The PDK used here is ASAP7 with modified .lib files: the timing, capacitance and power values were changed, while the .lef, .gds and wire RC files are unchanged. All results below are for the modified .lib, and differ from what the original PDK gives.

<file path="config.mk">
export PLATFORM = asap7
export DESIGN_NAME = dma_mem2mem_ctrl_flat
export DESIGN_NICKNAME = d
export VERILOG_FILES = /design/src/rtl/dma_mem2mem_ctrl_pkg.sv /design/src/rtl/dma_mem2mem_ctrl_if.sv /design/src/rtl/dma_mem2mem_ctrl_addr_counter.sv /design/src/rtl/dma_mem2mem_ctrl.sv /design/src/flat_wrapper.sv
export SDC_FILE = /design/constraint.sdc
export NUM_CORES = 1
export LEC_CHECK = 0
export ABC_CLOCK_PERIOD_IN_PS = 450
export BC_NLDM_LIB_FILES = /design/modified/asap7sc7p5t_AO_RVT_FF_nldm_211120.lib /design/modified/asap7sc7p5t_INVBUF_RVT_FF_nldm_220122.lib /design/modified/asap7sc7p5t_OA_RVT_FF_nldm_211120.lib /design/modified/asap7sc7p5t_SIMPLE_RVT_FF_nldm_211120.lib /design/modified/asap7sc7p5t_SEQ_RVT_FF_nldm_220123.lib
export BUFFER_PORTS_ARGS = -buffer_cell BUFx4_ASAP7_75t_R
export CAP_MARGIN = 10
export CORE_MARGIN = 0.75
export CORE_UTILIZATION = 30
export CORNER = BC
export CTS_BUF_LIST = BUFx2_ASAP7_75t_R BUFx4_ASAP7_75t_R BUFx8_ASAP7_75t_R
export DETAILED_ROUTE_END_ITERATION = 10
export GPL_ROUTABILITY_DRIVEN = 0
export PLACE_DENSITY = 0.62
export SLEW_MARGIN = 0
export SYNTH_ARGS = -nofsm -noshare
export SYNTH_HDL_FRONTEND = slang
export SYNTH_SLANG_ARGS = --single-unit
export TNS_END_PERCENT = 50
</file>
<file path="constraint.sdc">
# times in ps, capacitances in fF
create_clock -name clk -period 450 [get_ports clk]
set_input_delay 0 -clock clk [delete_from_list [all_inputs] [get_ports clk]]
set_output_delay 0 -clock clk [all_outputs]
set_load 10 [all_outputs]
</file>
<file path="src/rtl/dma_mem2mem_ctrl_pkg.sv">
// dma_pkg: shared types and helpers for the memory-to-memory DMA sequencer.
//   dma_state_e  : sequencer state encoding
//   addr_step_e  : per-byte address step mode (increment / decrement / hold)
//   addr_step()  : applies a step mode; callers truncate the result to their
//                  own width, which gives modulo-2^width wrap for free
package dma_pkg;
   localparam int DMA_ADDR_W = 16;
   localparam int DMA_CNT_W  = 16;

   typedef enum logic [1:0] {
      ST_IDLE  = 2'd0,
      ST_READ  = 2'd1,
      ST_WRITE = 2'd2,
      ST_DONE  = 2'd3
   } dma_state_e;

   typedef enum logic [1:0] {
      STEP_INC  = 2'd0,
      STEP_DEC  = 2'd1,
      STEP_HOLD = 2'd2
   } addr_step_e;

   function automatic logic [31:0] addr_step(input logic [31:0] a, input addr_step_e mode);
      case (mode)
         STEP_INC: return a + 32'd1;
         STEP_DEC: return a - 32'd1;
         default:  return a;
      endcase
   endfunction
endpackage

</file>
<file path="src/rtl/dma_mem2mem_ctrl_if.sv">
// dma_mem2mem_ctrl_if: request/config inputs and memory-bus strobes of the
// mem-to-mem DMA sequencer.
//   master : the sequencer (drives addr, memr_n, memw_n, mem2mem, busy, tc, aborted)
//   slave  : the requester / memory side (drives start, config, ready, eop_n)
interface dma_mem2mem_ctrl_if
   import dma_pkg::*;
#(
   parameter int ADDR_W = DMA_ADDR_W,
   parameter int CNT_W  = DMA_CNT_W
);
   logic              start;
   logic [ADDR_W-1:0] src_addr;
   logic [ADDR_W-1:0] dst_addr;
   logic [CNT_W-1:0]  count;
   logic              src_hold;
   logic              addr_dec;
   logic              ready;
   logic              eop_n;
   logic [ADDR_W-1:0] addr;
   logic              memr_n;
   logic              memw_n;
   logic              mem2mem;
   logic              busy;
   logic              tc;
   logic              aborted;

   modport master (
      input  start, src_addr, dst_addr, count, src_hold, addr_dec, ready, eop_n,
      output addr, memr_n, memw_n, mem2mem, busy, tc, aborted
   );

   modport slave (
      output start, src_addr, dst_addr, count, src_hold, addr_dec, ready, eop_n,
      input  addr, memr_n, memw_n, mem2mem, busy, tc, aborted
   );
endinterface

</file>
<file path="src/rtl/dma_mem2mem_ctrl_addr_counter.sv">
// dma_addr_counter: loadable address counter with step mode latched at load.
//   clk, rst_n   : clock, async active-low reset
//   i_load       : load i_load_addr and i_load_mode
//   i_load_addr  : start address
//   i_load_mode  : increment / decrement / hold for the whole block
//   i_step       : advance one step in the latched mode
//   o_addr       : current address
module dma_addr_counter
   import dma_pkg::*;
#(
   parameter int ADDR_W = DMA_ADDR_W
) (
   input  logic              clk,
   input  logic              rst_n,
   input  logic              i_load,
   input  logic [ADDR_W-1:0] i_load_addr,
   input  addr_step_e        i_load_mode,
   input  logic              i_step,
   output logic [ADDR_W-1:0] o_addr
);
   logic [ADDR_W-1:0] r_addr;
   addr_step_e        r_mode;

   always_ff @(posedge clk or negedge rst_n) begin
      if (!rst_n) begin
         r_addr <= '0;
         r_mode <= STEP_INC;
      end else if (i_load) begin
         r_addr <= i_load_addr;
         r_mode <= i_load_mode;
      end else if (i_step) begin
         r_addr <= ADDR_W'(addr_step(32'(r_addr), r_mode));
      end
   end

   assign o_addr = r_addr;
endmodule

</file>
<file path="src/rtl/dma_mem2mem_ctrl.sv">
// dma_mem2mem_ctrl: sequences memory-to-memory DMA, one byte per READ+WRITE
// phase pair through an external temporary register.
//   clk, rst_n : clock, async active-low reset
//   bus        : master modport (start/config/ready/eop_n in; addr, memr_n,
//                memw_n, mem2mem, busy, tc, aborted out)
//
// state | meaning
// IDLE  | waiting for start
// READ  | source address on bus, memr_n low, temp register captures on ready
// WRITE | destination address on bus, memw_n low, temp register drives on ready
// DONE  | one quiet cycle after the block, start ignored
module dma_mem2mem_ctrl
   import dma_pkg::*;
#(
   parameter int ADDR_W = DMA_ADDR_W,
   parameter int CNT_W  = DMA_CNT_W
) (
   input logic                clk,
   input logic                rst_n,
   dma_mem2mem_ctrl_if.master bus
);
   localparam logic [1:0] S_IDLE  = ST_IDLE;
   localparam logic [1:0] S_READ  = ST_READ;
   localparam logic [1:0] S_WRITE = ST_WRITE;
   localparam logic [1:0] S_DONE  = ST_DONE;

   logic [1:0]        r_state;
   logic [1:0]        w_state_nxt;
   logic [CNT_W-1:0]  r_remaining;
   logic [ADDR_W-1:0] w_src;
   logic [ADDR_W-1:0] w_dst;
   logic              w_rd;
   logic              w_wr;
   logic              w_accept;
   logic              w_wr_done;
   logic              w_last;
   logic              w_eop;
   addr_step_e        w_src_mode;
   addr_step_e        w_dst_mode;

   assign w_rd      = (r_state == S_READ);
   assign w_wr      = (r_state == S_WRITE);
   assign w_accept  = (r_state == S_IDLE) && bus.start;
   assign w_wr_done = w_wr && bus.ready;
   assign w_last    = (r_remaining == '0);
   assign w_eop     = (w_rd || w_wr) && !bus.eop_n;

   assign w_dst_mode = bus.addr_dec ? STEP_DEC : STEP_INC;
   assign w_src_mode = bus.src_hold ? STEP_HOLD : w_dst_mode;

   dma_addr_counter #(.ADDR_W(ADDR_W)) u_src_cnt (
      .clk         (clk),
      .rst_n       (rst_n),
      .i_load      (w_accept),
      .i_load_addr (bus.src_addr),
      .i_load_mode (w_src_mode),
      .i_step      (w_wr_done),
      .o_addr      (w_src)
   );

   dma_addr_counter #(.ADDR_W(ADDR_W)) u_dst_cnt (
      .clk         (clk),
      .rst_n       (rst_n),
      .i_load      (w_accept),
      .i_load_addr (bus.dst_addr),
      .i_load_mode (w_dst_mode),
      .i_step      (w_wr_done),
      .o_addr      (w_dst)
   );

   always_comb begin
      w_state_nxt = r_state;
      case (r_state)
         S_IDLE:  if (bus.start) w_state_nxt = S_READ;
         S_READ: begin
            if (w_eop)          w_state_nxt = S_DONE;
            else if (bus.ready) w_state_nxt = S_WRITE;
         end
         S_WRITE: begin
            if (w_eop || (w_wr_done && w_last)) w_state_nxt = S_DONE;
            else if (w_wr_done)                  w_state_nxt = S_READ;
         end
         default: w_state_nxt = S_IDLE;
      endcase
   end

   always_ff @(posedge clk or negedge rst_n) begin
      if (!rst_n) begin
         r_state     <= S_IDLE;
         r_remaining <= '0;
      end else begin
         r_state <= w_state_nxt;
         if (w_accept)
            r_remaining <= bus.count;
         else if (w_wr_done && !w_last)
            r_remaining <= r_remaining - 1'b1;
      end
   end

   // All outputs decode from state so an async reset clears them at once.
   // A write completing alongside eop_n still counts, so tc ignores eop_n.
   assign bus.addr    = w_rd ? w_src : (w_wr ? w_dst : '0);
   assign bus.memr_n  = !w_rd;
   assign bus.memw_n  = !w_wr;
   assign bus.mem2mem = (w_rd || w_wr) && bus.ready;
   assign bus.busy    = w_rd || w_wr;
   assign bus.tc      = w_wr_done && w_last;
   assign bus.aborted = w_eop;
endmodule

</file>
<file path="src/flat_wrapper.sv">
// flat-port wrapper written by rule: the top's interface ports become plain ports
module dma_mem2mem_ctrl_flat import dma_pkg::*;
#(
   parameter int ADDR_W = DMA_ADDR_W,
   parameter int CNT_W  = DMA_CNT_W
)
  (clk, rst_n, bus_start, bus_src_addr, bus_dst_addr, bus_count, bus_src_hold, bus_addr_dec, bus_ready, bus_eop_n, bus_addr, bus_memr_n, bus_memw_n, bus_mem2mem, bus_busy, bus_tc, bus_aborted);
  dma_mem2mem_ctrl_if #(.ADDR_W(ADDR_W), .CNT_W(CNT_W)) bus_i ();
  input logic clk;
  input logic rst_n;
  input wire logic [$bits(bus_i.start)-1:0] bus_start;
  input wire logic [$bits(bus_i.src_addr)-1:0] bus_src_addr;
  input wire logic [$bits(bus_i.dst_addr)-1:0] bus_dst_addr;
  input wire logic [$bits(bus_i.count)-1:0] bus_count;
  input wire logic [$bits(bus_i.src_hold)-1:0] bus_src_hold;
  input wire logic [$bits(bus_i.addr_dec)-1:0] bus_addr_dec;
  input wire logic [$bits(bus_i.ready)-1:0] bus_ready;
  input wire logic [$bits(bus_i.eop_n)-1:0] bus_eop_n;
  output wire logic [$bits(bus_i.addr)-1:0] bus_addr;
  output wire logic [$bits(bus_i.memr_n)-1:0] bus_memr_n;
  output wire logic [$bits(bus_i.memw_n)-1:0] bus_memw_n;
  output wire logic [$bits(bus_i.mem2mem)-1:0] bus_mem2mem;
  output wire logic [$bits(bus_i.busy)-1:0] bus_busy;
  output wire logic [$bits(bus_i.tc)-1:0] bus_tc;
  output wire logic [$bits(bus_i.aborted)-1:0] bus_aborted;
  assign bus_i.start = bus_start;
  assign bus_i.src_addr = bus_src_addr;
  assign bus_i.dst_addr = bus_dst_addr;
  assign bus_i.count = bus_count;
  assign bus_i.src_hold = bus_src_hold;
  assign bus_i.addr_dec = bus_addr_dec;
  assign bus_i.ready = bus_ready;
  assign bus_i.eop_n = bus_eop_n;
  assign bus_addr = bus_i.addr;
  assign bus_memr_n = bus_i.memr_n;
  assign bus_memw_n = bus_i.memw_n;
  assign bus_mem2mem = bus_i.mem2mem;
  assign bus_busy = bus_i.busy;
  assign bus_tc = bus_i.tc;
  assign bus_aborted = bus_i.aborted;
  dma_mem2mem_ctrl #(.ADDR_W(ADDR_W), .CNT_W(CNT_W)) u_core (.clk(clk), .rst_n(rst_n), .bus(bus_i));
endmodule
</file>
<file path="asap7_excerpts/config.mk">
# Some lines of asap7/config.mk
# A value set with ?= is a default, which the design's own settings replace.
export DONT_USE_CELLS          = *x1p*_ASAP7* *xp*_ASAP7*
export DONT_USE_CELLS          += SDF* ICG*
export PLACE_DENSITY ?= 0.60
export MIN_ROUTING_LAYER       ?= M2
export MIN_CLK_ROUTING_LAYER   ?= M4
export MAX_ROUTING_LAYER       ?= M7
</file>
<file path="asap7_excerpts/tech.lef">
# Some lines of asap7/lef/asap7_tech_1x_201209.lef
LAYER M2
  TYPE ROUTING ;
  DIRECTION HORIZONTAL ;
  WIDTH 0.018 ;
  PITCH 0.045 0.036 ;
END M2
LAYER M3
  TYPE ROUTING ;
  DIRECTION VERTICAL ;
  PITCH 0.036 ;
  WIDTH 0.018 ;
END M3
LAYER M4
  TYPE ROUTING ;
  DIRECTION HORIZONTAL ;
  PITCH 0.048 ;
  WIDTH 0.024 ;
END M4
LAYER M5
  TYPE ROUTING ;
  DIRECTION VERTICAL ;
  PITCH 0.048 ;
  WIDTH 0.024 ;
END M5
LAYER M6
  TYPE ROUTING ;
  DIRECTION HORIZONTAL ;
  PITCH 0.064 ;
  WIDTH 0.032 ;
END M6
LAYER M7
  TYPE ROUTING ;
  DIRECTION VERTICAL ;
  PITCH 0.064 ;
  WIDTH 0.032 ;
  TYPE ROUTING ;
  DIRECTION VERTICAL ;
END M7
# Some lines of asap7/lef/asap7sc7p5t_28_R_1x_220121a.lef
SITE asap7sc7p5t
  CLASS CORE ;
  SIZE 0.054 BY 0.270 ;
END asap7sc7p5t
</file>
<file path="asap7_excerpts/setRC.tcl">
# Some lines of asap7/setRC.tcl
# kohm/um and fF/um, for estimates until the routed wires are extracted.
set_layer_rc -layer M2 -resistance 4.62311E-02 -capacitance 1.84542E-01
set_layer_rc -layer M3 -resistance 3.63251E-02 -capacitance 1.53955E-01
set_layer_rc -layer M4 -resistance 2.03083E-02 -capacitance 1.89434E-01
set_layer_rc -layer M5 -resistance 1.93005E-02 -capacitance 1.71593E-01
set_layer_rc -layer M6 -resistance 1.18619E-02 -capacitance 1.76146E-01
set_layer_rc -layer M7 -resistance 1.25311E-02 -capacitance 1.47030E-01
set_wire_rc -signal -resistance 3.23151E-02 -capacitance 1.73323E-01
set_wire_rc -clock -resistance 5.13971E-02 -capacitance 1.44549E-01
</file>
<file path="asap7_excerpts/modified/cells.lib">
/* modified .lib: these are not the original PDK's values */
/* Excerpt of the modified library that the flow read. It holds, for a selection of cell families,
   the type with the most instances after synthesis of the first run. Some cells of the worst setup
   path after layout of the first run are included. Some of that path's arcs have their delay table,
   with only the index points near the path's slews and loads. Of an arc's conditions, only those
   that set its delay on the path are kept. Further tables are examples, with their first few index
   points only. All files have the units and conditions of the first. Everything else is left out.
   */
/* /design/modified/asap7sc7p5t_AO_RVT_FF_nldm_211120.lib (modified) */
library (asap7sc7p5t_AO_RVT_FF_nldm_211120) {
  delay_model : table_lookup;
  capacitive_load_unit (1,ff);
  leakage_power_unit : "1pW";
  time_unit : "1ps";
  voltage_unit : "1V";
  nom_voltage : 0.77;
  lu_table_template (delay_template_7x7_x1) {
    variable_1 : input_net_transition;
    variable_2 : total_output_net_capacitance;
  }
  cell (AO21x1_ASAP7_75t_R) {
    area : 0.08748;
    leakage_power () {
      value : 54.9501;
    }
    pin (Y) {
      direction : output;
      function : "(A1 * A2) + (B)";
    }
    pin (A1) {
      direction : input;
      capacitance : 0.607608;
    }
    pin (A2) {
      direction : input;
      capacitance : 0.62149;
    }
    pin (B) {
      direction : input;
      capacitance : 0.621774;
    }
  }
  cell (AO32x1_ASAP7_75t_R) {
    area : 0.11664;
    pin (Y) {
      direction : output;
      function : "(A1 * A2 * A3) + (B1 * B2)";
      timing () {
        related_pin : "B2";
        timing_sense : positive_unate;
        timing_type : combinational;
        when : "(A1 * A2 * !A3 * B1)";
        cell_fall (delay_template_7x7_x1) {
          index_1 ("40, 80, 160");
          index_2 ("0.72, 1.44");
          values ( \
            "32.9407, 35.5267", \
            "41.7254, 44.48", \
            "54.1582, 57.1989" \
          );
        }
      }
    }
    pin (A1) {
      direction : input;
      capacitance : 0.544814;
    }
    pin (A2) {
      direction : input;
      capacitance : 0.460342;
    }
    pin (A3) {
      direction : input;
      capacitance : 0.507099;
    }
    pin (B1) {
      direction : input;
      capacitance : 0.476191;
    }
    pin (B2) {
      direction : input;
      capacitance : 0.434227;
    }
  }
}
/* /design/modified/asap7sc7p5t_INVBUF_RVT_FF_nldm_220122.lib (modified) */
library (asap7sc7p5t_INVBUF_RVT_FF_nldm_211120) {
  lu_table_template (delay_template_7x7_x1) {
    variable_1 : input_net_transition;
    variable_2 : total_output_net_capacitance;
  }
  cell (BUFx2_ASAP7_75t_R) {
    area : 0.0729;
    leakage_power () {
      value : 43.4893;
    }
    pin (Y) {
      direction : output;
      function : "A";
    }
    pin (A) {
      direction : input;
      capacitance : 0.507797;
    }
  }
  cell (BUFx3_ASAP7_75t_R) {
    area : 0.08748;
    pin (Y) {
      direction : output;
      function : "A";
      timing () {
        related_pin : "A";
        timing_sense : positive_unate;
        timing_type : combinational;
        cell_rise (delay_template_7x7_x1) {
          index_1 ("20, 40");
          index_2 ("2.88, 5.76");
          values ( \
            "26.9423, 31.4074", \
            "32.5379, 37.0532" \
          );
        }
      }
    }
    pin (A) {
      direction : input;
      capacitance : 0.610291;
    }
  }
  cell (INVx1_ASAP7_75t_R) {
    area : 0.04374;
    leakage_power () {
      value : 18.5912;
    }
    pin (Y) {
      direction : output;
      function : "!A";
    }
    pin (A) {
      direction : input;
      capacitance : 0.820459;
    }
  }
  cell (INVx2_ASAP7_75t_R) {
    area : 0.05832;
    pin (Y) {
      direction : output;
      function : "!A";
      timing () {
        related_pin : "A";
        timing_sense : negative_unate;
        timing_type : combinational;
        cell_fall (delay_template_7x7_x1) {
          index_1 ("20, 40, 80, 160");
          index_2 ("1.44, 2.88");
          values ( \
            "8.01174, 11.224", \
            "10.0545, 14.3957", \
            "12.4228, 18.1821", \
            "14.9235, 22.5519" \
          );
        }
      }
    }
    pin (A) {
      direction : input;
      capacitance : 1.58454;
    }
  }
}
/* /design/modified/asap7sc7p5t_OA_RVT_FF_nldm_211120.lib (modified) */
library (asap7sc7p5t_OA_RVT_FF_nldm_211120) {
  lu_table_template (delay_template_7x7_x1) {
    variable_1 : input_net_transition;
    variable_2 : total_output_net_capacitance;
  }
  power_lut_template (power_template_7x7_x1) {
    variable_1 : input_transition_time;
    variable_2 : total_output_net_capacitance;
  }
  cell (OAI22x1_ASAP7_75t_R) {
    area : 0.1458;
    leakage_power () {
      value : 48.0312;
    }
    pin (Y) {
      direction : output;
      function : "(!A1 * !A2) + (!B1 * !B2)";
      timing () {
        related_pin : "A2";
        timing_sense : negative_unate;
        timing_type : combinational;
        when : "(!A1 * B1 * !B2)";
        cell_fall (delay_template_7x7_x1) {
          index_1 ("20, 40, 80");
          index_2 ("2.88, 5.76");
          values ( \
            "28.6302, 39.3612", \
            "36.2568, 49.5404", \
            "45.7353, 63.34" \
          );
        }
      }
      internal_power () {
        related_pin : "B2";
        when : "(!A1 * A2 * !B1)";
        rise_power (power_template_7x7_x1) {
          index_1 ("5, 10, 20");
          index_2 ("0.72, 1.44, 2.88");
          values ( \
            "0.579706, 0.581245, 0.584938", \
            "0.569772, 0.570247, 0.576735", \
            "0.567979, 0.569132, 0.566552" \
          );
        }
      }
    }
    pin (A1) {
      direction : input;
      capacitance : 1.42519;
    }
    pin (A2) {
      direction : input;
      capacitance : 1.58888;
    }
    pin (B1) {
      direction : input;
      capacitance : 1.31422;
    }
    pin (B2) {
      direction : input;
      capacitance : 1.48662;
    }
  }
}
/* /design/modified/asap7sc7p5t_SIMPLE_RVT_FF_nldm_211120.lib (modified) */
library (asap7sc7p5t_SIMPLE_RVT_FF_nldm_250407) {
  lu_table_template (delay_template_7x7) {
    variable_1 : input_net_transition;
    variable_2 : total_output_net_capacitance;
  }
  power_lut_template (power_template_7x7) {
    variable_1 : input_transition_time;
    variable_2 : total_output_net_capacitance;
  }
  cell (AND2x2_ASAP7_75t_R) {
    area : 0.08748;
    cell_leakage_power : 35.6419;
    leakage_power () {
      value : 35.6419;
    }
    pin (Y) {
      direction : output;
      function : "(A * B)";
    }
    pin (A) {
      direction : input;
      capacitance : 0.712564;
    }
    pin (B) {
      direction : input;
      capacitance : 0.727034;
    }
  }
  cell (AND4x1_ASAP7_75t_R) {
    area : 0.10206;
    pin (Y) {
      direction : output;
      function : "(A * B * C * D)";
      timing () {
        related_pin : "D";
        timing_sense : positive_unate;
        timing_type : combinational;
        cell_rise (delay_template_7x7) {
          index_1 ("20, 40");
          index_2 ("1.44, 2.88, 5.76");
          values ( \
            "31.5347, 37.3817, 47.5483", \
            "33.3587, 39.3021, 49.5706" \
          );
        }
      }
    }
    pin (A) {
      direction : input;
      capacitance : 0.828563;
    }
    pin (B) {
      direction : input;
      capacitance : 0.773462;
    }
    pin (C) {
      direction : input;
      capacitance : 0.77126;
    }
    pin (D) {
      direction : input;
      capacitance : 0.793871;
    }
  }
  cell (FAx1_ASAP7_75t_R) {
    area : 0.20412;
    cell_leakage_power : 104.71;
    leakage_power () {
      value : 104.71;
    }
    pin (CON) {
      direction : output;
      function : "(!A * !B) + (!A * !CI) + (!B * !CI)";
      timing () {
        related_pin : "A";
        timing_sense : negative_unate;
        timing_type : combinational;
        when : "(B * !CI)";
        cell_rise (delay_template_7x7) {
          index_1 ("20, 40");
          index_2 ("0.72, 1.44, 2.88");
          values ( \
            "17.5202, 21.2368, 28.6042", \
            "21.206, 25.4734, 33.2921" \
          );
        }
      }
    }
    pin (SN) {
      direction : output;
      function : "(A * B * !CI) + (A * !B * CI) + (!A * B * CI) + (!A * !B * !CI)";
    }
    pin (A) {
      direction : input;
      capacitance : 2.00241;
    }
    pin (B) {
      direction : input;
      capacitance : 2.19714;
    }
    pin (CI) {
      direction : input;
      capacitance : 1.61826;
    }
  }
  cell (NAND2x1_ASAP7_75t_R) {
    area : 0.08748;
    cell_leakage_power : 51.116;
    leakage_power () {
      value : 51.116;
    }
    pin (Y) {
      direction : output;
      function : "(!A) + (!B)";
    }
    pin (A) {
      direction : input;
      capacitance : 1.02503;
    }
    pin (B) {
      direction : input;
      capacitance : 1.02652;
    }
  }
  cell (NAND2x2_ASAP7_75t_R) {
    area : 0.1458;
    pin (Y) {
      direction : output;
      function : "(!A) + (!B)";
      timing () {
        related_pin : "A";
        timing_sense : negative_unate;
        timing_type : combinational;
        cell_rise (delay_template_7x7) {
          index_1 ("5, 10, 20");
          index_2 ("2.88, 5.76");
          values ( \
            "13.1218, 18.409", \
            "15.361, 20.6819", \
            "19.7841, 25.3353" \
          );
        }
      }
    }
    pin (A) {
      direction : input;
      capacitance : 1.99414;
    }
    pin (B) {
      direction : input;
      capacitance : 2.11067;
    }
  }
  cell (NOR2x1_ASAP7_75t_R) {
    area : 0.08748;
    cell_leakage_power : 31.6523;
    leakage_power () {
      value : 31.6523;
    }
    pin (Y) {
      direction : output;
      function : "(!A * !B)";
      timing () {
        related_pin : "A";
        timing_sense : negative_unate;
        timing_type : combinational;
        cell_rise (delay_template_7x7) {
          index_1 ("5, 10, 20");
          index_2 ("0.72, 1.44");
          values ( \
            "7.41358, 9.47765", \
            "8.74522, 10.8752", \
            "10.4608, 13.0003" \
          );
        }
      }
    }
    pin (A) {
      direction : input;
      capacitance : 1.20928;
    }
    pin (B) {
      direction : input;
      capacitance : 1.22565;
    }
  }
  cell (OR3x1_ASAP7_75t_R) {
    area : 0.08748;
    cell_leakage_power : 45.1402;
    leakage_power () {
      value : 45.1402;
    }
    pin (Y) {
      direction : output;
      function : "(A) + (B) + (C)";
      timing () {
        related_pin : "A";
        timing_sense : positive_unate;
        timing_type : combinational;
        cell_rise (delay_template_7x7) {
          index_1 ("5, 10, 20");
          index_2 ("0.72, 1.44");
          values ( \
            "12.7815, 15.4446", \
            "14.582, 17.2485", \
            "17.0414, 19.7463" \
          );
        }
      }
    }
    pin (A) {
      direction : input;
      capacitance : 0.562178;
    }
    pin (B) {
      direction : input;
      capacitance : 0.527341;
    }
    pin (C) {
      direction : input;
      capacitance : 0.55579;
    }
  }
  cell (TIEHIx1_ASAP7_75t_R) {
    area : 0.04374;
    cell_leakage_power : 0.510259;
    leakage_power () {
      value : 0.510259;
    }
    pin (H) {
      direction : output;
      function : "1";
    }
  }
  cell (XNOR2x2_ASAP7_75t_R) {
    area : 0.16038;
    cell_leakage_power : 91.0754;
    leakage_power () {
      value : 91.0754;
    }
    pin (Y) {
      direction : output;
      function : "(A * B) + (!A * !B)";
      timing () {
        related_pin : "B";
        timing_sense : non_unate;
        timing_type : combinational;
        cell_rise (delay_template_7x7) {
          index_1 ("10, 20");
          index_2 ("1.44, 2.88, 5.76");
          values ( \
            "30.2297, 33.3796, 39.0326", \
            "33.8914, 37.0393, 42.6966" \
          );
        }
      }
      internal_power () {
        related_pin : "B";
        rise_power (power_template_7x7) {
          index_1 ("5, 10, 20");
          index_2 ("1.44, 2.88");
          values ( \
            "1.06345, 1.08023", \
            "1.05329, 1.06906", \
            "1.04713, 1.06322" \
          );
        }
      }
    }
    pin (A) {
      direction : input;
      capacitance : 1.08224;
    }
    pin (B) {
      direction : input;
      capacitance : 1.01434;
    }
  }
}
/* /design/modified/asap7sc7p5t_SEQ_RVT_FF_nldm_220123.lib (modified) */
library (asap7sc7p5t_SEQ_RVT_FF_nldm_220123) {
  lu_table_template (delay_template_7x7) {
    variable_1 : input_net_transition;
    variable_2 : total_output_net_capacitance;
  }
  power_lut_template (passive_power_template_7x1) {
    variable_1 : input_transition_time;
  }
  cell (DFFASRHQNx1_ASAP7_75t_R) {
    area : 0.37908;
    leakage_power () {
      value : 85.802;
    }
    pin (QN) {
      direction : output;
      function : "IQN";
      timing () {
        related_pin : "CLK";
        timing_sense : non_unate;
        timing_type : rising_edge;
        cell_rise (delay_template_7x7) {
          index_1 ("20, 40");
          index_2 ("0.72, 1.44, 2.88");
          values ( \
            "73.2769, 79.5824, 89.9632", \
            "80.291, 86.5719, 96.9555" \
          );
        }
      }
    }
    pin (CLK) {
      direction : input;
      capacitance : 0.483026;
      internal_power () {
        when : "(!D * !RESETN * !SETN * !QN)";
        rise_power (passive_power_template_7x1) {
          index_1 ("5, 10");
          values ( \
            "0.277635, 0.273618" \
          );
        }
      }
    }
    pin (D) {
      direction : input;
      capacitance : 0.598492;
    }
    pin (RESETN) {
      direction : input;
      capacitance : 0.770793;
    }
    pin (SETN) {
      direction : input;
      capacitance : 1.11788;
    }
    ff (IQN,IQNN) {
      clear : "!SETN";
      clocked_on : "CLK";
      next_state : "!D";
      preset : "!RESETN";
    }
  }
}
</file>
Results with the modified .lib:
# Cells and area after synthesis of the first run, for the excerpt's cell types
synth_cells_by_type:
  columns: ["cell_type", "count", "area_um2"]
  rows:
  - ["DFFASRHQNx1", 53, 20.091]
  - ["AO21x1", 47, 4.112]
  - ["BUFx2", 44, 3.208]
  - ["INVx1", 38, 1.662]
  - ["AND2x2", 37, 3.237]
  - ["XNOR2x2", 29, 4.651]
  - ["OAI22x1", 29, 4.228]
  - ["OR3x1", 21, 1.837]
  - ["AND4x1", 20, 2.041]
  - ["NAND2x1", 15, 1.312]
  - ["NOR2x1", 14, 1.225]
  - ["AO32x1", 11, 1.283]
  - ["BUFx3", 5, 0.437]
  - ["FAx1", 2, 0.408]
  - ["NAND2x2", 1, 0.146]
  - ["INVx2", 1, 0.058]
  - ["TIEHIx1", 1, 0.044]
  - ["other types (24)", 168, 19.362]
  - ["total", 536, 69.342]

# Worst setup path after layout of the first run, arc by arc
# Loads are pin plus wire capacitance. Wire resistance can move a delay away from a plain table lookup.
layout_path_start:
  path_kind: "flip-flop to flip-flop"
  launch_clk_at_ps: 69.9
layout_path_arcs:
  columns: ["cell_type", "arc", "edge_in_out", "wire_delay_in_ps", "input_slew_ps", "output_load_fF", "cell_delay_ps"]
  rows:
  - ["DFFASRHQNx1", "CLK to QN", "rise to rise", 0.0, 34.6, 2.50, 92.3]
  - ["INVx2", "A to Y", "rise to fall", 0.2, 45.0, 2.64, 14.0]
  - ["NAND2x2", "A to Y", "fall to rise", 0.2, 18.2, 3.04, 19.3]
  - ["INVx3", "A to Y", "rise to fall", 0.1, 28.5, 15.64, 23.9]
  - ["FAx1", "A to CON", "fall to rise", 1.3, 38.9, 1.30, 24.4]
  - ["BUFx3", "A to Y", "rise to rise", 0.1, 33.4, 4.72, 33.4]
  - ["AND4x1", "D to Y", "rise to rise", 0.3, 20.8, 1.70, 32.7]
  - ["OAI22x1", "A2 to Y", "rise to fall", 0.1, 20.3, 3.83, 32.2]
  - ["AO32x1", "B2 to Y", "fall to fall", 0.5, 68.9, 1.24, 41.2]
  - ["XNOR2x2", "B to Y", "fall to rise", 0.2, 13.0, 2.07, 32.6]
  - ["OAI22x1", "B1 to Y", "rise to fall", 0.1, 15.7, 0.73, 17.0]
  - ["BUFx2", "A to Y", "fall to fall", 0.1, 27.5, 1.22, 30.2]
  - ["AOI22x1", "B1 to Y", "fall to rise", 0.1, 10.9, 0.70, 11.3]
layout_path_end:
  arrival_ps: 477.5
  required_time_ps: 499.8
  path_slack_ps: 22.3

Results with the modified .lib:
==> impl_metrics.tcl, run 1 <==
set metrics [dict create \
    final_common_cell "BUFx2" \
    rr_endpoint "u_core.u_src_cnt.o_addr[10]" \
    rsz0062_at_grt "false" \
    stdcell_count 915 \
    yosys.area.top_type "DFFASRHQNx1" \
    clk_latency_ps 73 \
    p_per_area_nw_per_um2 18500 \
    outcome "finished clean" \
    cts_tree "built" \
    grt_pass1_vias 5805 \
    crit_arrival_ps 478 \
    fin_crit_sh_pct 95.0 \
    fin_util_pct 40.4 \
    num_vias 6273 \
    synth.area.top_cells "DFFASRHQNx1 29%, XNOR2x2 6.7%, OAI22x1 6.1%" \
    path_cells "INVx2 -> NAND2x2 -> INVx3 -> FAx1 -> BUFx3 -> AND4x1 -> OAI22x1 -> AO32x1 -> XNOR2x2 -> OAI22x1 -> BUFx2 -> AOI22x1" \
    fillers 1217 \
    htree_levels 2 \
    post-cts-setup-buffers 0 \
    drc 0 \
    final_antenna_net_count 0 \
    drt-m2-wl_um 705 \
    dp_hpwl_um 1210 \
    numPortBuffers 76 \
    dp.cells 749 \
    end_kind "flop" \
    drt_iter0_markers 115 \
    start_util_pct 30.2 \
    routedWlPerCell_um 1.91 \
    synth_cell_types 41 \
    hold_class "in -> reg" \
    grt_max_degree 54 \
    yosysWarnings 1 \
    worst_slew_margin_rel_pct 57.8 \
    setup-violations-final 0 \
    hold_start "bus_count[1]" \
    core_area_sq_um 229 \
    hold_depth 6 \
    slew_violations 0 \
    layout_setup_ws_ps 22.3 \
    synthCells 536 \
    fin_skew_ps 5.54 \
    final_nets 859 \
    wl_m4_um 163 \
    crit_slowest_cell "DFFASRHQNx1" \
    power_leakage_nw 27.7 \
    crit_required_ps 500 \
    drive_gt1_share_pct 51.1 \
    max_stage_delay_ps 92 \
    final.min_clock_period_ps 428 \
    reg2reg_slack_ps 22 \
    rows 56 \
    die_x_um 16.7 \
    avgSynthCellArea_sq_um 0.129 \
    die_area_sq_um 279 \
    finalSetupTns_ps 0 \
    path_class "reg -> reg" \
    mappedNetlistArea_sq_um 69.3 \
    holdWs_ps 1.63 \
    crit_path_frequent_cell "OAI22x1" \
    cts_buffer_depth 2 \
    synth_top_area_share_pct 29.0 \
    routed-wl-m3_um 848 \
    viasPerCell 6.86 \
    pin_count 77 \
    crit_path_start_kind "flop" \
    diodes 0 \
    die_h_um 16.7 \
    grt_pass1_wl_um 2800 \
    cp_max_fo 17 \
    ys_seq_area_share_pct 29.0 \
    clkSlewWorstSetupHoldPaths_ps 39 \
    ys_seq_elements 53 \
    grt.total_usage_pct 7.58 \
    cts_buffers 5 \
    area_growth_pct 33.6 \
    root_buffer "BUFx4" \
    tightest_slew_ps 135 \
    final_hold_viol_count 0 \
    max_freq_ghz 2.34 \
    vdd_drop_max_mv 9.15 \
    final_cell_mix "157 x BUFx2, 81 x BUFx4, 53 x DFFASRHQNx1, 53 x TIEHIx1, 47 x AO21x1" \
    max-cap-violations 0 \
    firstDrtPassIters 4 \
    reg2reg_depth 12 \
    hold_end "u_core.r_remaining[1]" \
    rr_startpoint "u_core.u_src_cnt.r_mode[0]" \
    pre_cts_ws_ps 42.1 \
    gr-total-overflow 0 \
    routed_wl_um 1750 \
    cts_sinks 53 \
]
-- routing by layer --
layer,share of wire (%),global-route usage (%)
M4,9.3,2.17
M7,0,0
M6,0,0
M2,40,18.4
M5,1.8,1.32
M3,48,15.0
-- logic make-up (layout without fill, tap and decap cells) --
kind of cell,after synthesis,count (layout),share of synthesized area (%)
AND/OR/NAND/NOR,176,176,24.1
AO/OA/AOI/OAI,170,170,28.5
buffers and inverters,104,319,10.9
flip-flops,53,53,29.0
XOR/XNOR,30,30,6.94
adder cells (fa/ha/maj),2,2,0.589
other,1,53,0.0631
-- area by class of cell --
type | count | area, sq um | area share, %
clock buffers | 5 | 0.510 | 0.551
repair buffers | 272 | 22.7 | 24.5
clock inverters | 3 | 0.262 | 0.283
tie cells | 53 | 2.32 | 2.50
flip-flops and latches | 53 | 20.1 | 21.7
inverters | 39 | 1.76 | 1.90
multi-input cells | 378 | 41.7 | 45.0
well taps | 112 | 3.27 | 3.53
-- cell usage after synthesis --
master and instances:
XOR2x2 1, AO31x2 1, BUFx5 1, XNOR2x2 29
AND4x2 6, OA22x2 2, OAI22x1 29, NOR2x1 14
TIEHIx1 1, OR2x2 6, AO21x1 47, OA21x2 27
OR3x1 21, DFFASRHQNx1 53, BUFx2 44, AND2x2 37
NAND2x1 15, INVx1 38, OAI21x1 9, AOI211x1 3
BUFx4f 6, OA211x2 9, BUFx6f 7, OR4x1 10
AND4x1 20, AND5x1 10, OR4x2 2, AOI21x1 12
AND3x1 26, FAx1 2, AO32x1 11, OR5x1 7
AO33x2 3, BUFx8 2, NAND2x2 1, AO22x1 7
AO22x2 1, NAND3x1 1, AOI22x1 9, BUFx3 5
INVx2 1
-- report_power, final --
part	internal (mW)	total (mW)	leakage (nW)	switching, mW
Clock	0.0315	0.0983	0.302	0.0668
Sequential	0.251	0.393	2.78	0.141
Combinational	0.544	1.22	24.6	0.680
-- how the worst max path moves through the flow --
stage,from,depth (start not counted),to
final,u_core.u_src_cnt.r_mode[0],12,u_core.u_src_cnt.o_addr[10]
after global routing,u_core.u_src_cnt.r_mode[0],12,u_core.u_src_cnt.o_addr[14]
after CTS,u_core.u_src_cnt.r_mode[0],12,u_core.u_src_cnt.o_addr[10]
after detailed placement,u_core.u_src_cnt.r_mode[0],11,u_core.u_src_cnt.o_addr[6]
after global placement,u_core.u_src_cnt.r_mode[0],11,u_core.u_src_cnt.o_addr[6]
after floorplan,u_core.u_src_cnt.r_mode[0],13,u_core.u_src_cnt.o_addr[6]
-- what timing repair did --
action,4_1_cts,5_1_grt
hold endpoints to repair,106,4
endpoints found under the setup margin,0,0
hold buffers,153,5
-- state kept, by name (all words and copies together), names as in the netlist --
name	count
u_core.r_remaining	16
u_core.u_dst_cnt.o_addr	16
u_core.u_src_cnt.o_addr	16
u_core.r_state	2
u_core.u_src_cnt.r_mode	2
u_core.u_dst_cnt.r_mode	1
-- per-stage QoR --
stage,instance area [sq um],power (mW)
2_1_floorplan,71.8,1.39
3_3_place_gp,80.2,1.55
3_5_place_dp,80.2,1.55
4_1_cts,92.3,1.71
5_1_grt,92.6,1.78
6_report,92.6,1.72
-- worst max-delay path, delay by kind of cell, from the launching register on --
| kind | cells | cell delay, ps |
|---|---|---|
| AOI/OAI and AO/OA | 4 | 102 |
| buffers and inverters | 4 | 102 |
| DFF | 1 | 92 |
| and+or+nand+nor | 2 | 52 |
| xor gates and xnor gates | 1 | 33 |
| adders and majority gates | 1 | 24 |
Power figures use the tool's default switching activity.
==> inputs of run 2 (changes only) <==
--- a/config.mk
+++ b/config.mk
@@ -9,7 +9,7 @@
 export BC_NLDM_LIB_FILES = /design/modified/asap7sc7p5t_AO_RVT_FF_nldm_211120.lib /design/modified/asap7sc7p5t_INVBUF_RVT_FF_nldm_220122.lib /design/modified/asap7sc7p5t_OA_RVT_FF_nldm_211120.lib /design/modified/asap7sc7p5t_SIMPLE_RVT_FF_nldm_211120.lib /design/modified/asap7sc7p5t_SEQ_RVT_FF_nldm_220123.lib
 export BUFFER_PORTS_ARGS = -buffer_cell BUFx4_ASAP7_75t_R
 export CAP_MARGIN = 10
-export CORE_MARGIN = 0.75
+export CORE_MARGIN = 2.5
 export CORE_UTILIZATION = 30
 export CORNER = BC
 export CTS_BUF_LIST = BUFx2_ASAP7_75t_R BUFx4_ASAP7_75t_R BUFx8_ASAP7_75t_R
Results with the modified .lib:
==> run 2 against run 1 <==
  * Hold slack better by 2.0 ps
  * Sequential cell count unchanged
  * Cell area down 0.85%
  * Register-to-register slack worse by 5 ps
  * Utilization up 0.53 points
  * Count of clock-buffer cells in the layout unchanged
  * First-iteration DRC count up 30%
  * Wire length up 6.3%
  * Non-clock buffer count down 9
  * Total power down 0.81%
  * Setup slack worse by 5.0 ps
==> impl_metrics.tcl, run 2 (synthesized netlist as in run 1, its figures left out) <==
set metrics [dict create \
    layout_setup_ws_ps 17.3 \
    diodes 0 \
    clkPwrFrac_pct 5.4 \
    firstDrtPassIters 4 \
    cts_buffer_depth 2 \
    dp_hpwl_um 1360 \
    numPortBuffers 76 \
    cp_top_family "buffers and inverters" \
    reg2reg_slack_ps 17 \
    fillers 1117 \
    final_nets 850 \
    cts_buffers 5 \
    path_class "reg -> reg" \
    fin_util_pct 40.9 \
    holdWs_ps 3.65 \
    fin_crit_sh_pct 96.2 \
    area_growth_pct 32.5 \
    vdd_drop_max_mv 6.98 \
    viasPerCell 7.06 \
    core_area_sq_um 225 \
    die_area_sq_um 408 \
    path_cells "INVx2 -> NAND2x2 -> INVx3 -> FAx1 -> BUFx3 -> AND4x1 -> OA211x2 -> AND5x1 -> AO31x2 -> AOI22x1 -> BUFx2 -> OAI22x1" \
    final.min_clock_period_ps 433 \
    cts_tree "built" \
    grt.total_usage_pct 5.33 \
    power_leakage_nw 27.4 \
    internal_power_uw 817 \
    grt_pass1_wl_um 2910 \
    routedWlPerCell_um 2.06 \
    end_kind "flop" \
    endpoint "u_core.u_src_cnt.o_addr[12]" \
    rows 55 \
    die_h_um 20.2 \
    cts_sinks 53 \
    clkSlewWorstSetupHoldPaths_ps 35 \
    power_frac_comb_pct 70.9 \
    crit_slowest_cell "DFFASRHQNx1" \
    drc 0 \
    setup-violations-final 0 \
    swShare_pct 52.0 \
    final_antenna_net_count 0 \
    htree_levels 2 \
    regArea_sq_um 20.1 \
    hold_class "in -> reg" \
    pin_count 77 \
    start_util_pct 30.9 \
    final_hold_viol_count 0 \
    tightest_slew_ps 133 \
    grt_pass1_vias 5686 \
    worstSetupStartpoint "u_core.u_src_cnt.r_mode[0]" \
    multi_input_area_sq_um 41.7 \
    rr_startpoint "u_core.u_src_cnt.r_mode[0]" \
    die_x_um 20.2 \
    reg2reg_depth 12 \
    drive_gt1_share_pct 50.4 \
    max-cap-violations 0 \
    max_stage_delay_ps 94 \
    root_buffer "BUFx4" \
    crit_required_ps 499 \
    max_freq_ghz 2.31 \
    pre_cts_ws_ps 35.7 \
    worst_slew_margin_rel_pct 58.3 \
    outcome "finished clean" \
    rr_endpoint "u_core.u_src_cnt.o_addr[12]" \
    cp.depth 12 \
    drt_iter0_markers 149 \
    slew_violations 0 \
    p_per_area_nw_per_um2 18500 \
    cp_max_fo 17 \
    num_vias 6373 \
    p_seq_share_pct 23.7 \
    gr-total-overflow 0 \
    rsz0062_at_grt "false" \
    crit_buf_inv 4 \
    fin_skew_ps 4.73 \
    final_common_cell "BUFx2" \
    final_cell_mix "154 x BUFx2, 81 x BUFx4, 53 x DFFASRHQNx1, 53 x TIEHIx1, 47 x AO21x1" \
    grt_max_degree 54 \
    crit_path_start_kind "flop" \
    clk_latency_ps 73 \
    crit_arrival_ps 482 \
    routed_wl_um 1860 \
    power.switching_uw 885 \
]
run 2: metrics by stage:
step	area, sq um	power, mW	cells	setup TNS, ps
after floorplan	71.8	1.39	588	-9.14
after global placement	79.8	1.53	741	0
after detailed placement	79.8	1.55	741	0
after CTS	91.6	1.70	899	0
after global routing	91.9	1.76	903	0
final	91.9	1.70	903	0
run 2: worst min-delay path by stage:
stage | startpoint | to | slack [ps] | cells past startpoint
final | bus_src_addr[13] | u_core.u_src_cnt.o_addr[13] | 4 | 6
after global placement | bus_dst_addr[1] | u_core.u_dst_cnt.o_addr[1] | 23 | 2
after detailed placement | bus_dst_addr[1] | u_core.u_dst_cnt.o_addr[1] | 23 | 2
after global routing | bus_count[9] | u_core.r_remaining[9] | 2 | 6
after floorplan | rst_n | u_core.r_remaining[0] | -30 | 0
after CTS | bus_dst_addr[15] | u_core.u_dst_cnt.o_addr[15] | -22 | 3
run 2: timing repair:
item	in CTS	in global routing
setup buffers	0	0
hold endpoints to repair	106	5
hold buffers	151	4
run 2: metal layers:
metal / wire, um / up-vias / GRT usage (%)
M1: - / 2395 / -
M2: 710 / 3502 / 12.1
M3: 901 / 436 / 10.7
M4: 201 / 40 / 1.85
M5: 47 / 0 / 1.18
M6: 0 / 0 / 0
M7: 0 / - / 0
run 2: final cells by class:
cell class / count / area share, %
flip-flops and latches: 53 / 21.9
tie cells: 53 / 2.52
multi-input cells: 378 / 45.4
well taps: 110 / 3.49
clock inverters: 2 / 0.175
inverters: 39 / 1.92
repair buffers: 263 / 24.0
clock buffers: 5 / 0.556
run 2: power by group through the flow:
| stage | sequential [mW] | combinational (mW) | clock, mW |
|---|---|---|---|
| detailed placement | 0.407 | 1.14 | 0 |
| floorplan | 0.315 | 1.08 | 0 |
| global route | 0.412 | 1.25 | 0.0966 |
| CTS | 0.402 | 1.21 | 0.0927 |
| finish | 0.403 | 1.21 | 0.0917 |
| global placement | 0.404 | 1.13 | 0 |
run 2: worst reg2reg max path: stages (launching register included):
cell,delay (ps)
DFFASRHQNx1,94
INVx2,14
NAND2x2,20
INVx3,25
FAx1,26
BUFx3,34
AND4x1,36
OA211x2,44
AND5x1,39
AO31x2,23
AOI22x1,9
BUFx2,29
OAI22x1,19
==> inputs of run 3 (changes only) <==
--- a/config.mk
+++ b/config.mk
@@ -10,12 +10,14 @@
 export BUFFER_PORTS_ARGS = -buffer_cell BUFx4_ASAP7_75t_R
 export CAP_MARGIN = 10
 export CORE_MARGIN = 2.5
-export CORE_UTILIZATION = 30
+export CORE_UTILIZATION = 50
 export CORNER = BC
 export CTS_BUF_LIST = BUFx2_ASAP7_75t_R BUFx4_ASAP7_75t_R BUFx8_ASAP7_75t_R
 export DETAILED_ROUTE_END_ITERATION = 10
 export GPL_ROUTABILITY_DRIVEN = 0
-export PLACE_DENSITY = 0.62
+export GPL_TIMING_DRIVEN = 0
+export HOLD_SLACK_MARGIN = 8.0
+export PLACE_DENSITY = 0.86
 export SLEW_MARGIN = 0
 export SYNTH_ARGS = -nofsm -noshare
 export SYNTH_HDL_FRONTEND = slang
Results with the modified .lib:
==> run 3 against run 2 <==
  * Wire length rose by 8.3%
  * Setup slack got worse by 4.5 ps
  * Via count rose by 5.6%
  * Critical path depth did not move
  * Register-to-register slack got worse by 4 ps
==> impl_metrics.tcl, run 3 (synthesized netlist as in run 1, its figures left out) <==
set metrics [dict create \
    outcome "finished clean" \
    drt-m2-wl_um 635 \
    max-cap-violations 0 \
    fin_crit_sh_pct 97.2 \
    wl_m4_um 306 \
    cts_buffers 5 \
    holdWs_ps 10.6 \
    drc 0 \
    rows 42 \
    numPortBuffers 76 \
    grt_pass1_wl_um 3130 \
    drt_iter0_markers 190 \
    htree_levels 2 \
    p_per_area_nw_per_um2 18900 \
    max_freq_ghz 2.29 \
    routed-wl-m3_um 987 \
    dp.cells 748 \
    layout_setup_ws_ps 12.8 \
    cts_tree "built" \
    viasPerCell 7.17 \
    cts_buffer_depth 2 \
    crit_arrival_ps 488 \
    routedWlPerCell_um 2.15 \
    area_growth_pct 38.9 \
    cp_max_fo 11 \
    dp_hpwl_um 1400 \
    setup-violations-final 0 \
    crit_path_start_kind "flop" \
    fin_skew_ps 5.38 \
    worst_slew_margin_rel_pct 63.8 \
    core_area_sq_um 133 \
    die_h_um 16.8 \
    pin_count 77 \
    vdd_drop_max_mv 5.07 \
    crit_required_ps 500 \
    rsz0062_at_grt "false" \
    final_common_cell "BUFx2" \
    routed_wl_um 2020 \
    tightest_slew_ps 116 \
    grt_pass1_vias 6269 \
    grt_max_degree 54 \
    clkSlewWorstSetupHoldPaths_ps 35 \
    final_antenna_net_count 0 \
    end_kind "flop" \
    die_area_sq_um 281 \
    final_cell_mix "216 x BUFx2, 81 x BUFx4, 53 x DFFASRHQNx1, 53 x TIEHIx1, 47 x AO21x1" \
    diodes 0 \
    stdcell_count 938 \
    die_x_um 16.8 \
    grt.total_usage_pct 8.44 \
    root_buffer "BUFx4" \
    path_class "reg -> reg" \
    cts_sinks 53 \
    pre_cts_ws_ps -40.2 \
    final.min_clock_period_ps 437 \
    start_util_pct 52.2 \
    final_nets 910 \
    gr-total-overflow 0 \
    total_power_mw 1.82 \
    num_vias 6727 \
    hold_class "in -> reg" \
    firstDrtPassIters 4 \
    clk_latency_ps 74 \
    finalSetupTns_ps 0 \
    power_leakage_nw 29.4 \
    slew_violations 0 \
    final_hold_viol_count 0 \
    drive_gt1_share_pct 54.0 \
]
[run 3: per-stage QoR]
stage	instance area (sq um)	util [%]
2_1_floorplan	71.8	-
3_3_place_gp	82.0	61.7
3_5_place_dp	82.0	61.7
4_1_cts	94.8	71.3
5_1_grt	96.3	72.5
6_report	96.3	72.5
[run 3: where the power goes]
group | total, mW | internal, mW | switching (mW)
Clock | 0.0937 | 0.0321 | 0.0617
Combinational | 1.41 | 0.612 | 0.797
Sequential | 0.319 | 0.251 | 0.0677
Total | 1.82 | 0.895 | 0.926
[run 3: cell type report]
type | count | area, sq um
plain buffers | 63 | 5.69
clock buffers | 6 | 0.583
clock inverters | 2 | 0.146
fillers | 608 | 36.6
inverters | 39 | 1.76
multi-input cells | 378 | 41.8
flip-flops and latches | 53 | 20.1
well taps | 84 | 2.45
tie cells | 53 | 2.32
repair buffers | 260 | 21.5
[run 3: metal layers]
metal | global-route usage, % | share of wire [%]
M7 | 0 | 0
M6 | 0 | 0
M5 | 2.76 | 4.3
M2 | 17.9 | 31
M4 | 2.93 | 15
M3 | 17.3 | 49
[run 3: path summary, 6_finish.rpt]
check | startpoint | endpoint | slack (ps) | cells past startpoint
min in group asynchronous | rst_n | u_core.u_dst_cnt.o_addr[8] | 11 | 6
max in group asynchronous | rst_n | u_core.u_src_cnt.o_addr[6] | 386 | 6
setup / recovery | u_core.u_src_cnt.r_mode[0] | u_core.u_src_cnt.o_addr[10] | 13 | 12
hold / removal | bus_count[2] | u_core.r_remaining[2] | 11 | 6
hold reg to reg | u_core.r_remaining[13] | u_core.r_remaining[13] | 77 | 1
setup reg to reg | u_core.u_src_cnt.r_mode[0] | u_core.u_src_cnt.o_addr[10] | 13 | 12
[run 3: timing repair]
item	in CTS	in global routing
hold endpoints to repair	106	14
hold buffers	154	20
pin swaps	1	3
setup buffers	7	3
setup endpoints to repair	6	15
[run 3: critical path, stage by stage, from the launching register on]
cell and delay [ps]:
DFFASRHQNx1 93, INVx2 17, NAND2x2 19, INVx3 26, FAx1 31, OR4x1 42
OA21x2 29, OAI22x1 33, BUFx6f 31, AO32x1 21, XNOR2x2 38, AO21x1 19
AOI22x1 11
